File: config.mk
export PLATFORM = asap7
export DESIGN_NAME = ps2_key_tracker
export DESIGN_NICKNAME = d
export VERILOG_FILES = /design/src/rtl/ps2_pkg.sv /design/src/rtl/ps2_event_fifo.sv /design/src/rtl/ps2_key_tracker.sv
export SDC_FILE = /design/constraint.sdc
export NUM_CORES = 1
export LEC_CHECK = 0
export BUFFER_PORTS_ARGS = -buffer_cell BUFx2_ASAP7_75t_R
export CAP_MARGIN = 0
export CORE_MARGIN = 1.5
export CORE_UTILIZATION = 62
export CORNER = TC
export CTS_CLUSTER_SIZE = 14
export DETAILED_ROUTE_END_ITERATION = 8
export PLACE_DENSITY = 0.79
export SETUP_SLACK_MARGIN = 10.0
export SLEW_MARGIN = 0
export SYNTH_ARGS = -nofsm -noshare
export SYNTH_HDL_FRONTEND = slang
export SYNTH_SLANG_ARGS = --single-unit
File: constraint.sdc
# times in ps, capacitances in fF
create_clock -name clock -period 385 [get_ports clock]
set_input_delay 38.5 -clock clock [delete_from_list [all_inputs] [get_ports clock]]
set_output_delay 38.5 -clock clock [all_outputs]
set_load 5 [all_outputs]
File: src/rtl/ps2_pkg.sv
// Shared constants, FSM encoding and event layout for the PS/2 set-2 key tracker.
package ps2_pkg;

    localparam logic [7:0] SC_EXT   = 8'hE0;
    localparam logic [7:0] SC_BRK   = 8'hF0;
    localparam logic [7:0] SC_PAUSE = 8'hE1;

    // Bytes that follow the leading E1 of the Pause key sequence.
    localparam int unsigned PAUSE_SKIP = 7;

    localparam int unsigned EVT_W        = 10;
    localparam int unsigned EVT_BRK_BIT  = 9;
    localparam int unsigned EVT_EXT_BIT  = 8;
    localparam int unsigned EVT_CODE_LSB = 0;

    typedef enum logic [2:0] {
        ST_IDLE    = 3'd0,
        ST_EXT     = 3'd1,
        ST_BRK     = 3'd2,
        ST_EXT_BRK = 3'd3,
        ST_SKIP    = 3'd4
    } ps2_state_e;

    function automatic logic [EVT_W-1:0] pack_evt(input logic brk, input logic ext,
                                                 input logic [7:0] code);
        return {brk, ext, code};
    endfunction

endpackage

File: src/rtl/ps2_event_fifo.sv
// Generic synchronous FIFO with a register-array head; simultaneous push and pop
// succeed even when full, a push into a full FIFO without a pop is dropped.
module ps2_event_fifo #(
    parameter int unsigned WIDTH = 10,
    parameter int unsigned DEPTH = 8
) (
    input  logic                     clk_i,
    input  logic                     rst_i,
    input  logic                     push_i,
    input  logic [WIDTH-1:0]         data_i,
    input  logic                     pop_i,
    output logic [WIDTH-1:0]         data_o,
    output logic                     full_o,
    output logic                     empty_o,
    output logic [$clog2(DEPTH):0]   count_o
);

    localparam int unsigned AW = $clog2(DEPTH);
    localparam int unsigned CW = AW + 1;

    logic [WIDTH-1:0] mem_q [DEPTH];
    logic [AW-1:0]    wr_ptr_q;
    logic [AW-1:0]    rd_ptr_q;
    logic [CW-1:0]    count_q;
    logic             do_push;
    logic             do_pop;

    assign empty_o = (count_q == '0);
    assign full_o  = (count_q == CW'(DEPTH));
    assign do_pop  = pop_i && !empty_o;
    assign do_push = push_i && (!full_o || do_pop);

    always_ff @(posedge clk_i or posedge rst_i) begin
        if (rst_i) begin
            for (int i = 0; i < int'(DEPTH); i++) begin
                mem_q[i] <= '0;
            end
            wr_ptr_q <= '0;
            rd_ptr_q <= '0;
            count_q  <= '0;
        end else begin
            if (do_push) begin
                mem_q[wr_ptr_q] <= data_i;
                wr_ptr_q        <= wr_ptr_q + 1'b1;
            end
            if (do_pop) begin
                rd_ptr_q <= rd_ptr_q + 1'b1;
            end
            case ({do_push, do_pop})
                2'b10:   count_q <= count_q + 1'b1;
                2'b01:   count_q <= count_q - 1'b1;
                default: count_q <= count_q;
            endcase
        end
    end

    assign data_o  = mem_q[rd_ptr_q];
    assign count_o = count_q;

endmodule

File: src/rtl/ps2_key_tracker.sv
// PS/2 set-2 scancode decoder: prefix FSM, held-key bitmap for bound keys and
// a make/break event FIFO drained through a valid/ready handshake.
module ps2_key_tracker
    import ps2_pkg::*;
#(
    parameter int unsigned              NUM_KEYS       = 4,
    parameter logic [NUM_KEYS*8-1:0]    KEY_CODES      = {8'h75, 8'h72, 8'h6B, 8'h74},
    parameter logic [NUM_KEYS-1:0]      KEY_EXT        = {NUM_KEYS{1'b1}},
    parameter int unsigned              FIFO_DEPTH     = 8,
    parameter int unsigned              TIMEOUT_CYCLES = 500000,
    parameter bit                       FILTER_REPEAT  = 1'b1
) (
    input  logic                          clock,
    input  logic                          reset,
    input  logic                          byte_valid,
    input  logic [7:0]                    byte_data,
    output logic [NUM_KEYS-1:0]           key_held,
    output logic                          evt_valid,
    output logic [EVT_W-1:0]              evt_data,
    input  logic                          evt_ready,
    output logic [$clog2(FIFO_DEPTH):0]   evt_count,
    output logic                          overflow,
    input  logic                          ovf_clear
);

    localparam int unsigned     TMO_W    = (TIMEOUT_CYCLES > 1) ? $clog2(TIMEOUT_CYCLES) : 1;
    localparam logic [TMO_W-1:0] TMO_LAST = TMO_W'(TIMEOUT_CYCLES - 1);

    ps2_state_e          state_q, state_d;
    logic [2:0]          skip_q, skip_d;
    logic [TMO_W-1:0]    tmo_q, tmo_d;
    logic [NUM_KEYS-1:0] held_q, held_d;
    logic                ovf_q, ovf_d;

    logic                emit;
    logic                emit_brk;
    logic                emit_ext;
    logic [NUM_KEYS-1:0] match;
    logic                filtered;
    logic                push;
    logic                fifo_full;
    logic                fifo_empty;

    // Prefix FSM; the idle counter only runs while a sequence is partially received.
    always_comb begin
        state_d  = state_q;
        skip_d   = skip_q;
        tmo_d    = tmo_q;
        emit     = 1'b0;
        emit_brk = 1'b0;
        emit_ext = 1'b0;
        if (byte_valid) begin
            tmo_d = '0;
            case (state_q)
                ST_IDLE: begin
                    if (byte_data == SC_EXT) begin
                        state_d = ST_EXT;
                    end else if (byte_data == SC_BRK) begin
                        state_d = ST_BRK;
                    end else if (byte_data == SC_PAUSE) begin
                        state_d = ST_SKIP;
                        skip_d  = 3'(PAUSE_SKIP);
                    end else begin
                        emit = 1'b1;
                    end
                end
                ST_EXT: begin
                    if (byte_data == SC_BRK) begin
                        state_d = ST_EXT_BRK;
                    end else if (byte_data != SC_EXT) begin
                        emit     = 1'b1;
                        emit_ext = 1'b1;
                        state_d  = ST_IDLE;
                    end
                end
                ST_BRK: begin
                    emit     = 1'b1;
                    emit_brk = 1'b1;
                    state_d  = ST_IDLE;
                end
                ST_EXT_BRK: begin
                    emit     = 1'b1;
                    emit_brk = 1'b1;
                    emit_ext = 1'b1;
                    state_d  = ST_IDLE;
                end
                ST_SKIP: begin
                    skip_d = skip_q - 1'b1;
                    if (skip_q <= 3'd1) begin
                        state_d = ST_IDLE;
                    end
                end
                default: state_d = ST_IDLE;
            endcase
        end else if (state_q != ST_IDLE) begin
            if (tmo_q == TMO_LAST) begin
                state_d = ST_IDLE;
                tmo_d   = '0;
            end else begin
                tmo_d = tmo_q + 1'b1;
            end
        end
    end

    // A bound key matches only with the prefix state its KEY_EXT bit names.
    for (genvar i = 0; i < int'(NUM_KEYS); i++) begin : g_match
        assign match[i] = (byte_data == KEY_CODES[8*i +: 8]) && (emit_ext == KEY_EXT[i]);
    end

    always_comb begin
        held_d = held_q;
        if (emit) begin
            for (int i = 0; i < int'(NUM_KEYS); i++) begin
                if (match[i]) begin
                    held_d[i] = !emit_brk;
                end
            end
        end
    end

    assign filtered = FILTER_REPEAT && !emit_brk && ((match & held_q) != '0);
    assign push     = emit && !filtered;

    always_comb begin
        ovf_d = ovf_q;
        if (push && fifo_full && !evt_ready) begin
            ovf_d = 1'b1;
        end else if (ovf_clear) begin
            ovf_d = 1'b0;
        end
    end

    always_ff @(posedge clock or posedge reset) begin
        if (reset) begin
            state_q <= ST_IDLE;
            skip_q  <= '0;
            tmo_q   <= '0;
            held_q  <= '0;
            ovf_q   <= 1'b0;
        end else begin
            state_q <= state_d;
            skip_q  <= skip_d;
            tmo_q   <= tmo_d;
            held_q  <= held_d;
            ovf_q   <= ovf_d;
        end
    end

    ps2_event_fifo #(
        .WIDTH (EVT_W),
        .DEPTH (FIFO_DEPTH)
    ) u_fifo (
        .clk_i   (clock),
        .rst_i   (reset),
        .push_i  (push),
        .data_i  (pack_evt(emit_brk, emit_ext, byte_data)),
        .pop_i   (evt_ready),
        .data_o  (evt_data),
        .full_o  (fifo_full),
        .empty_o (fifo_empty),
        .count_o (evt_count)
    );

    assign key_held  = held_q;
    assign evt_valid = !fifo_empty;
    assign overflow  = ovf_q;

endmodule

==> impl_metrics.tcl, run 1 <==
set metrics [dict create \
    end_kind "flop" \
    track_usage_pct 10.2 \
    hpwlAfterDp_mm 1.32 \
    port_buffers 32 \
    wirelength_mm 2.13 \
    globalplace.congestion 0.556 \
    fin_util_pct 74.9 \
    final_area_um2 117 \
    worstReg2RegStart "state_q[2]$_DFFE_PP0P_" \
    fin_nets 896 \
    power_density_mw_per_mm2 18500 \
    run_status "completed" \
    clock.fmax_mhz 2690 \
    antenna_left 0 \
    drtIter0Drc 136 \
    worst_slack_ps 12.6 \
    syn_to_final_growth_pct 18.7 \
    drc_errors 0 \
    reg2reg_depth 12 \
    routedWlPerCell_um 2.16 \
    initial_core_util_pct 63.1 \
    first_pass_iters 4 \
    cts_tree "done" \
    dp_slack_ps 17.5 \
    die_x_um 15.6 \
    yosys_warnings 1 \
    cts-root-buf "BUFx4" \
    syn_area_per_cell_um2 0.141 \
    hold_path_class "in -> async" \
    core_area_um2 156 \
    yosysSeqAreaShare_pct 46.1 \
    post-route-period-util_pct 96.7 \
    leakagePower_nw 84.4 \
    ir_worst_vdd_uv 5770 \
    rsz0062_at_grt "false" \
    grt_max_degree 53 \
    place_inst 929 \
    grt_pass1_wl_mm 3.24 \
    finalSetupTns_ps 0 \
    h-tree-depth 4 \
    relSlewSlack_pct 50.3 \
    critPathMaxFanout 5 \
    final_cell_mix "126 x NAND2x1, 120 x DFFASRHQNx1, 120 x TIEHIx1" \
    vias_per_cell 7.38 \
    critPathArrivalTime_ps 434 \
    max_cap_violations 0 \
    io-pin-count 33 \
    clk_latency_ps 84 \
    die_h_um 15.6 \
    die_area_um2 244 \
    path_clk_slew_ps 14 \
    placed_cell_area_um2 108 \
    clockBufferDepth 2 \
    required_ps 447 \
    grt_pass1_vias 6441 \
    diodes 0 \
    grt.overflow.total 0 \
    cts_made_buffers 17 \
    cts.sinks 120 \
    r2r_setup_slack_ps 13 \
    crit_start "state_q[2]$_DFFE_PP0P_" \
    fin_cells 986 \
    syn_area_um2 98.6 \
    mostFrequentLayoutCell "NAND2x1" \
    r2r_end "u_fifo.count_o[2]$_DFFE_PP0P_" \
    criticalPathCategory "reg -> reg" \
    hold_viol 0 \
    final_max_slew_viol_count 0 \
    synthCells 700 \
    drive_gt1_share_pct 35.3 \
    tightest_slew_ps 159 \
    crit_path_start_kind "flop" \
    period_minus_slack_ps 372 \
    synth_cell_type_count 39 \
    num_vias 7281 \
    skew_ps 4.96 \
    finalSetupViolCount 0 \
    ys_ff_latch 120 \
    fp-row-count 46 \
]
==> how the worst max path moves through the flow <==
stage                               endpoint  slack, ps  cells past startpoint
6_report       u_fifo.count_o[2]$_DFFE_PP0P_         13                     12
5_1_grt        u_fifo.count_o[2]$_DFFE_PP0P_          5                     12
4_1_cts                          evt_data[8]         10                      7
3_5_place_dp   u_fifo.count_o[2]$_DFFE_PP0P_         17                     10
3_3_place_gp   u_fifo.count_o[2]$_DFFE_PP0P_         25                     11
2_1_floorplan  u_fifo.count_o[2]$_DFFE_PP0P_         15                     12
==> sequential cells by signal (all words and copies together) (netlist names) <==
register         flops
key_held             4
tmo_q               19
overflow             1
u_fifo.mem_q        80
u_fifo.wr_ptr_q      3
skip_q               3
u_fifo.rd_ptr_q      3
state_q              3
u_fifo.count_o       4
==> metrics by stage <==
step,hold slack (ps),power [mW]
final,3.83,2.17
after global routing,0.391,2.23
after CTS,0.740,2.12
after detailed placement,60.6,1.64
after global placement,58.5,1.63
after floorplan,48.6,1.51
==> report_power, final <==
group / switching, mW / internal [mW]
Sequential: 0.124 / 0.557
Clock: 0.149 / 0.294
Combinational: 0.493 / 0.549
Total: 0.767 / 1.40
==> synthesized netlist by cell type <==
cell | instances | area [µm²]
OR4x1 | 15 | 1.53
AO221x1 | 1 | 0.146
AO22x1 | 1 | 0.131
XOR2x2 | 4 | 0.642
FAx1 | 1 | 0.204
OAI22x1 | 1 | 0.146
AND2x2 | 15 | 1.31
INVx2 | 1 | 0.0583
INVx3 | 2 | 0.146
BUFx6f | 4 | 0.583
BUFx4f | 2 | 0.233
BUFx3 | 12 | 1.05
AOI21x1 | 7 | 0.816
NAND2x1 | 127 | 11.1
AND3x1 | 17 | 1.49
XNOR2x1 | 1 | 0.175
OA211x2 | 32 | 3.73
OA22x2 | 1 | 0.146
OA31x2 | 1 | 0.219
TIEHIx1 | 1 | 0.0437
NOR2x1 | 15 | 1.31
AO31x2 | 2 | 0.467
OR3x1 | 30 | 2.62
OR5x2 | 1 | 0.131
OA21x2 | 103 | 10.5
BUFx2 | 31 | 2.26
NOR3x1 | 1 | 0.160
AND5x1 | 6 | 0.700
OR5x1 | 4 | 0.467
OR2x2 | 15 | 1.31
OAI21x1 | 18 | 2.10
AO33x2 | 1 | 0.146
AND4x1 | 6 | 0.612
INVx1 | 72 | 3.15
DFFASRHQNx1 | 120 | 45.5
AO21x1 | 20 | 1.75
AO211x2 | 1 | 0.233
AO32x1 | 1 | 0.117
XNOR2x2 | 7 | 1.12
==> worst max-delay path: stages, from the launching register on <==
cell and delay (ps):
DFFASRHQNx1 62, BUFx3 26, INVx3 8, OR3x1 32, AO21x1 27, AO221x2 45
BUFx6f 23, OA21x2 27, FAx1 27, OR3x1 24, INVx1 8, AO22x2 27
XNOR2x1 12
==> cells by family after synthesis <==
| group | count (synthesis) | share of synthesized area [%] |
|---|---|---|
| compound gates | 190 | 21.0 |
| simple gates | 252 | 23.1 |
| flops | 120 | 46.1 |
| buf+inv | 124 | 7.59 |
| other cells | 1 | 0.0444 |
| fa+ha+maj | 1 | 0.207 |
| xor+xnor | 12 | 1.97 |
==> final cells by class <==
type	count	area, µm²
Clock buffer	29	5.53
Clock inverter	2	0.160
Fill cell	758	39.3
Inverter	75	3.43
Multi-Input combinational cell	455	45.7
Sequential cell	120	45.5
Tap cell	92	2.68
Tie cell	120	5.25
Timing Repair Buffer	93	8.82
==> routing by layer <==
layer  GRT usage [%]  up-vias  routed length [µm]
M1                 -     2585                   -
M2              24.3     4028                 707
M3              20.5      623                1080
M4              3.22       43                 315
M5              2.04        2                  34
M6                 0        0                   0
M7                 0        -                   0
==> what timing repair did <==
action / CTS / global route
hold buffers: 4 / 0
setup endpoints to repair: 10 / 91
resized for setup: 9 / 19
gates cloned: 2 / 5
pin swaps: 0 / 4
hold endpoints to repair: 49 / 0
setup buffers: 7 / 8
Power figures use the tool's default switching activity.
==> run 2, diff against run 1 <==
--- a/config.mk
+++ b/config.mk
@@ -7,12 +7,14 @@
 export LEC_CHECK = 0
 export BUFFER_PORTS_ARGS = -buffer_cell BUFx2_ASAP7_75t_R
 export CAP_MARGIN = 0
+export CELL_PAD_IN_SITES_DETAIL_PLACEMENT = 1
+export CELL_PAD_IN_SITES_GLOBAL_PLACEMENT = 1
 export CORE_MARGIN = 1.5
-export CORE_UTILIZATION = 62
+export CORE_UTILIZATION = 51
 export CORNER = TC
 export CTS_CLUSTER_SIZE = 14
 export DETAILED_ROUTE_END_ITERATION = 8
-export PLACE_DENSITY = 0.79
+export PLACE_DENSITY = 0.8
 export SETUP_SLACK_MARGIN = 10.0
 export SLEW_MARGIN = 0
 export SYNTH_ARGS = -nofsm -noshare
==> impl_metrics.tcl, run 2 (synthesized netlist as in run 1, its figures left out) <==
set metrics [dict create \
    run_status "completed" \
    fin_util_pct 63.0 \
    die_area_um2 286 \
    drc_errors 0 \
    hold_viol 0 \
    vias_per_cell 7.24 \
    grt_pass1_vias 6688 \
    track_usage_pct 9.66 \
    m3_wirelength_mm 1.39 \
    critPathArrivalTime_ps 442 \
    cts_tree "done" \
    num_vias 7317 \
    initial_core_util_pct 51.6 \
    finalSetupViolCount 0 \
    hpwlAfterDp_mm 1.50 \
    routedWlPerCell_um 2.48 \
    dp_slack_ps 0.0260 \
    wl_m2_um 829 \
    hold_path_class "in -> reg" \
    required_ps 448 \
    period_minus_slack_ps 379 \
    post-route-period-util_pct 98.5 \
    power_density_mw_per_mm2 18800 \
    path_delay_family "compound AO/OA/AOI/OAI gates" \
    grt.overflow.total 0 \
    worst_slack_ps 5.91 \
    die_x_um 16.9 \
    leakagePower_nw 89.7 \
    drtIter0Drc 160 \
    mostFrequentLayoutCell "NAND2x1" \
    port_buffers 32 \
    fp-row-count 51 \
    path_clk_slew_ps 14 \
    first_pass_iters 4 \
    syn_to_final_growth_pct 22.2 \
    diodes 0 \
    io-pin-count 33 \
    relSlewSlack_pct 34.3 \
    final_max_slew_viol_count 0 \
    finalSetupTns_ps 0 \
    top_register "u_fifo.mem_q" \
    die_h_um 16.9 \
    cpPeakStageDelay_ps 62 \
    placed_cell_area_um2 109 \
    cts-root-buf "BUFx4" \
    tightest_slew_ps 210 \
    largest_reg_flops 80 \
    globalplace.congestion 0.558 \
    final_area_um2 120 \
    reg.largest.list "u_fifo.mem_q: 80 flops, tmo_q: 19 flops" \
    wirelength_mm 2.50 \
    cts_made_buffers 17 \
    path_cells "BUFx3 > INVx3 > OR3x1 > AO21x2 > AO221x2 > BUFx6f > OR4x1 > BUFx6f > NAND2x1 > OA21x2" \
    cpMostUsedCell "BUFx6f" \
    cts.sinks 120 \
    clockBufferDepth 2 \
    ir_worst_vdd_uv 5550 \
    grt_max_degree 58 \
    dr_wl_m4_um 228 \
    critPathBufInv 4 \
    final_cell_mix "122 x NAND2x1, 120 x DFFASRHQNx1, 120 x TIEHIx1" \
    grt_pass1_wl_mm 3.54 \
    antenna_left 0 \
    end_kind "flop" \
    criticalPathCategory "reg -> reg" \
    h-tree-depth 4 \
    max_cap_violations 0 \
    drive_gt1_share_pct 36.9 \
    clock.fmax_mhz 2640 \
    crit_path_start_kind "flop" \
    critPathMaxFanout 20 \
    skew_ps 5.30 \
    clk_latency_ps 83 \
    slowest_stage "DFFASRHQNx1" \
    core_area_um2 191 \
    fin_nets 911 \
    hold_slack_ps 4.20 \
    rsz0062_at_grt "true" \
]
[run 2: cell count changes in the layout (fill, tap and decap cells not counted), sizes merged]
cell   previous run  this run
BUF             122       134
INV              77        79
AO221             1         2
[run 2: final timing paths]
check | slack (ps) | to | start | cells past startpoint
hold / removal | 4 | u_fifo.rd_ptr_q[1]$_DFFE_PP0P_ | evt_ready | 3
setup reg to reg | 6 | u_fifo.mem_q[37]$_DFFE_PP0P_ | state_q[2]$_DFFE_PP0P_ | 10
min in group asynchronous | 7 | key_held[0]$_DFFE_PP0P_ | reset | 3
hold reg to reg | 60 | tmo_q[4]$_DFFE_PP0P_ | tmo_q[4]$_DFFE_PP0P_ | 1
max in group asynchronous | 260 | tmo_q[7]$_DFFE_PP0P_ | reset | 4
setup / recovery | 6 | u_fifo.mem_q[37]$_DFFE_PP0P_ | state_q[2]$_DFFE_PP0P_ | 10
[run 2: timing repair]
action	4_1_cts	5_1_grt
setup endpoints to repair	71	71
pin swaps	1	9
hold endpoints to repair	20	0
cloned	3	9
hold buffers	5	0
setup buffers	4	20
gates resized for setup	13	60
[run 2: worst register-to-register path, stage by stage, from the launching register on]
cell and delay [ps]:
DFFASRHQNx1 62, BUFx3 26, INVx3 9, OR3x1 34
AO21x2 34, AO221x2 45, BUFx6f 25, OR4x1 41
BUFx6f 28, NAND2x1 29, OA21x2 26
[run 2: through the flow]
stage	power, mW	instances
2_1_floorplan	1.51	819
3_3_place_gp	1.63	939
3_5_place_dp	1.65	939
4_1_cts	2.10	982
5_1_grt	2.33	1011
6_report	2.27	1011
[run 2: final cells by class]
class	count	area, µm²
clock buffer	27	5.13
timing repair buffer	107	11.8
clock inverter	4	0.306
fill	1403	70.6
inverter	75	3.44
tie	120	5.25
sequential	120	45.5
multi-input combinational	456	46.1
tap	102	2.97
[run 2: per-layer routing]
layer | track usage, % | up-vias | part of all wire [%]
M7 | 0 | - | 0
M6 | 0 | 0 | 0
M5 | 1.86 | 0 | 2.4
M1 | - | 2619 | -
M4 | 1.91 | 52 | 9.1
M2 | 21.2 | 4224 | 33
M3 | 21.6 | 422 | 55
[run 2: power breakdown]
| group | switching, mW | leakage (nW) | total (mW) | internal, mW |
|---|---|---|---|---|
| combinational | 0.526 | 60.4 | 1.15 | 0.629 |
| sequential | 0.130 | 21.4 | 0.687 | 0.557 |
| clock | 0.150 | 7.85 | 0.424 | 0.274 |
| total | 0.806 | 89.7 | 2.27 | 1.46 |
==> run 3, diff against run 2 <==
--- a/config.mk
+++ b/config.mk
@@ -15,6 +15,7 @@
 export CTS_CLUSTER_SIZE = 14
 export DETAILED_ROUTE_END_ITERATION = 8
 export PLACE_DENSITY = 0.8
+export RECOVER_POWER = 25
 export SETUP_SLACK_MARGIN = 10.0
 export SLEW_MARGIN = 0
 export SYNTH_ARGS = -nofsm -noshare
==> impl_metrics.tcl, run 3 (synthesized netlist as in run 1, its figures left out) <==
set metrics [dict create \
    skew_ps 5.30 \
    initial_core_util_pct 51.6 \
    drtIter0Drc 160 \
    reg.largest.list "u_fifo.mem_q: 80 flops, tmo_q: 19 flops" \
    max_cap_violations 1 \
    grt_pass1_wl_mm 3.54 \
    die_h_um 16.9 \
    min_to "u_fifo.rd_ptr_q[1]$_DFFE_PP0P_" \
    cts.sinks 120 \
    intPower_mw 1.46 \
    grt_pass1_vias 6688 \
    fill_cells 1404 \
    diodes 0 \
    swShare_pct 35.6 \
    switchingPower_uw 806 \
    critPathArrivalTime_ps 442 \
    cts_made_buffers 17 \
    grt.overflow.total 0 \
    run_status "complete, but fails checks" \
    drc_errors 0 \
    grt_max_degree 58 \
    power_density_mw_per_mm2 18800 \
    worstReg2RegStart "state_q[2]$_DFFE_PP0P_" \
    core_area_um2 191 \
    hold_depth 3 \
    violations "capacitance limit, slew limit" \
    first_pass_iters 4 \
    finalSetupTns_ps 0 \
    io-pin-count 33 \
    port_buffers 32 \
    drive_gt1_share_pct 36.7 \
    seq_power_share_pct 30.4 \
    antenna_left 0 \
    crit_path_start_kind "flop" \
    hold_start "evt_ready" \
    fp-row-count 51 \
    hold_viol 0 \
    required_ps 448 \
    routedWlPerCell_um 2.48 \
    cts-root-buf "BUFx4" \
    m3_wirelength_mm 1.39 \
    r2r_setup_slack_ps 6 \
    h-tree-depth 4 \
    clk_latency_ps 83 \
    post-route-period-util_pct 98.5 \
    cts_tree "done" \
    dr_wl_m4_um 225 \
    relSlewSlack_pct -66.6 \
    final_cell_mix "122 x NAND2x1, 120 x DFFASRHQNx1, 120 x TIEHIx1" \
    critPathMaxFanout 20 \
    clock.fmax_mhz 2640 \
    num_vias 7326 \
    hpwlAfterDp_mm 1.50 \
    wl_m2_um 832 \
    clockBufferDepth 2 \
    leakagePower_nw 89.5 \
    mostFrequentLayoutCell "NAND2x1" \
    ir_worst_vdd_uv 5550 \
    finalSetupViolCount 0 \
    rsz0062_at_grt "true" \
    globalplace.congestion 0.558 \
    reg2reg_depth 10 \
    period_minus_slack_ps 379 \
    r2r_end "u_fifo.mem_q[37]$_DFFE_PP0P_" \
    die_area_um2 286 \
    final_area_um2 120 \
    wirelength_mm 2.50 \
    multi_input_area_um2 46.1 \
    fin_util_pct 63.0 \
    fin_nets 911 \
    placed_cell_area_um2 109 \
    final_max_slew_viol_count 58 \
    hold_path_class "in -> reg" \
    comb_power_share_pct 50.9 \
    die_x_um 16.9 \
    top_register "u_fifo.mem_q" \
    largest_reg_flops 80 \
    vias_per_cell 7.25 \
    criticalPathCategory "reg -> reg" \
    syn_to_final_growth_pct 22.1 \
    path_clk_slew_ps 14 \
    seqCellArea_um2 45.5 \
    end_kind "flop" \
    tightest_slew_ps 533 \
    track_usage_pct 9.66 \
    power_frac_clock_pct 18.7 \
]
[run 3: what timing repair did]
| action | 4_1_cts | 5_1_grt |
|---|---|---|
| setup endpoints to repair | 71 | 71 |
| setup buffers | 4 | 20 |
| gates resized for setup | 13 | 60 |
| gates cloned | 3 | 9 |
| hold buffers | 5 | 0 |
| pin swaps | 1 | 9 |
| endpoints found under the hold margin | 20 | 0 |
[run 3: how the worst max path moves through the flow]
stage | slack (ps) | from | endpoint | cells after the start
after CTS | 9 | state_q[2]$_DFFE_PP0P_ | u_fifo.mem_q[73]$_DFFE_PP0P_ | 9
after global placement | 9 | state_q[2]$_DFFE_PP0P_ | u_fifo.count_o[2]$_DFFE_PP0P_ | 10
after detailed placement | 0.03 | state_q[2]$_DFFE_PP0P_ | u_fifo.count_o[2]$_DFFE_PP0P_ | 10
after global routing | 1 | u_fifo.rd_ptr_q[1]$_DFFE_PP0P_ | evt_data[5] | 7
final | 6 | state_q[2]$_DFFE_PP0P_ | u_fifo.mem_q[37]$_DFFE_PP0P_ | 10
after floorplan | 15 | byte_data[5] | u_fifo.count_o[2]$_DFFE_PP0P_ | 12
[run 3: layout make-up]
class / count / share of cell area, %
multi-input cells: 456 / 38.3
flip-flops and latches: 120 / 37.8
repair buffers: 107 / 9.74
tie cells: 120 / 4.36
clock buffers: 27 / 4.26
inverters: 75 / 2.83
well taps: 102 / 2.47
clock inverters: 4 / 0.254
[run 3: power groups by stage]
stage                     logic, mW  clock network [mW]  registers [mW]
after floorplan               0.837                   0           0.673
after global placement        0.946                   0           0.684
after detailed placement      0.961                   0           0.690
after CTS                     0.995               0.426           0.683
after global routing           1.20               0.438           0.697
final                          1.15               0.424           0.688
[run 3: worst max-delay path, cell delays in order (launching register included)]
cell         delay (ps)
DFFASRHQNx1          62
BUFx3                25
INVx3                 9
OR3x1                34
AO21x2               34
AO221x2              45
BUFx6f               24
OR4x1                41
BUFx6f               28
NAND2x1              22
OA21x2               25
[run 3: metal layers]
| metal | vias to the layer above | track usage (%) | part of all wire (%) |
|---|---|---|---|
| M1 | 2619 | - | - |
| M2 | 4235 | 21.2 | 33 |
| M3 | 420 | 21.6 | 55 |
| M4 | 52 | 1.91 | 9.0 |
| M5 | 0 | 1.86 | 2.4 |
| M6 | 0 | 0 | 0 |
| M7 | - | 0 | 0 |
[run 3: per-stage QoR]
stage / total power, mW / setup slack (ps) / hold slack (ps) / cells
2_1_floorplan: 1.51 / 15.0 / 48.6 / 819
3_3_place_gp: 1.63 / 8.98 / 58.7 / 939
3_5_place_dp: 1.65 / 0.0260 / 59.5 / 939
4_1_cts: 2.10 / 8.73 / 2.44 / 982
5_1_grt: 2.33 / 1.12 / 1.04 / 1011
6_report: 2.27 / 5.91 / 4.20 / 1011
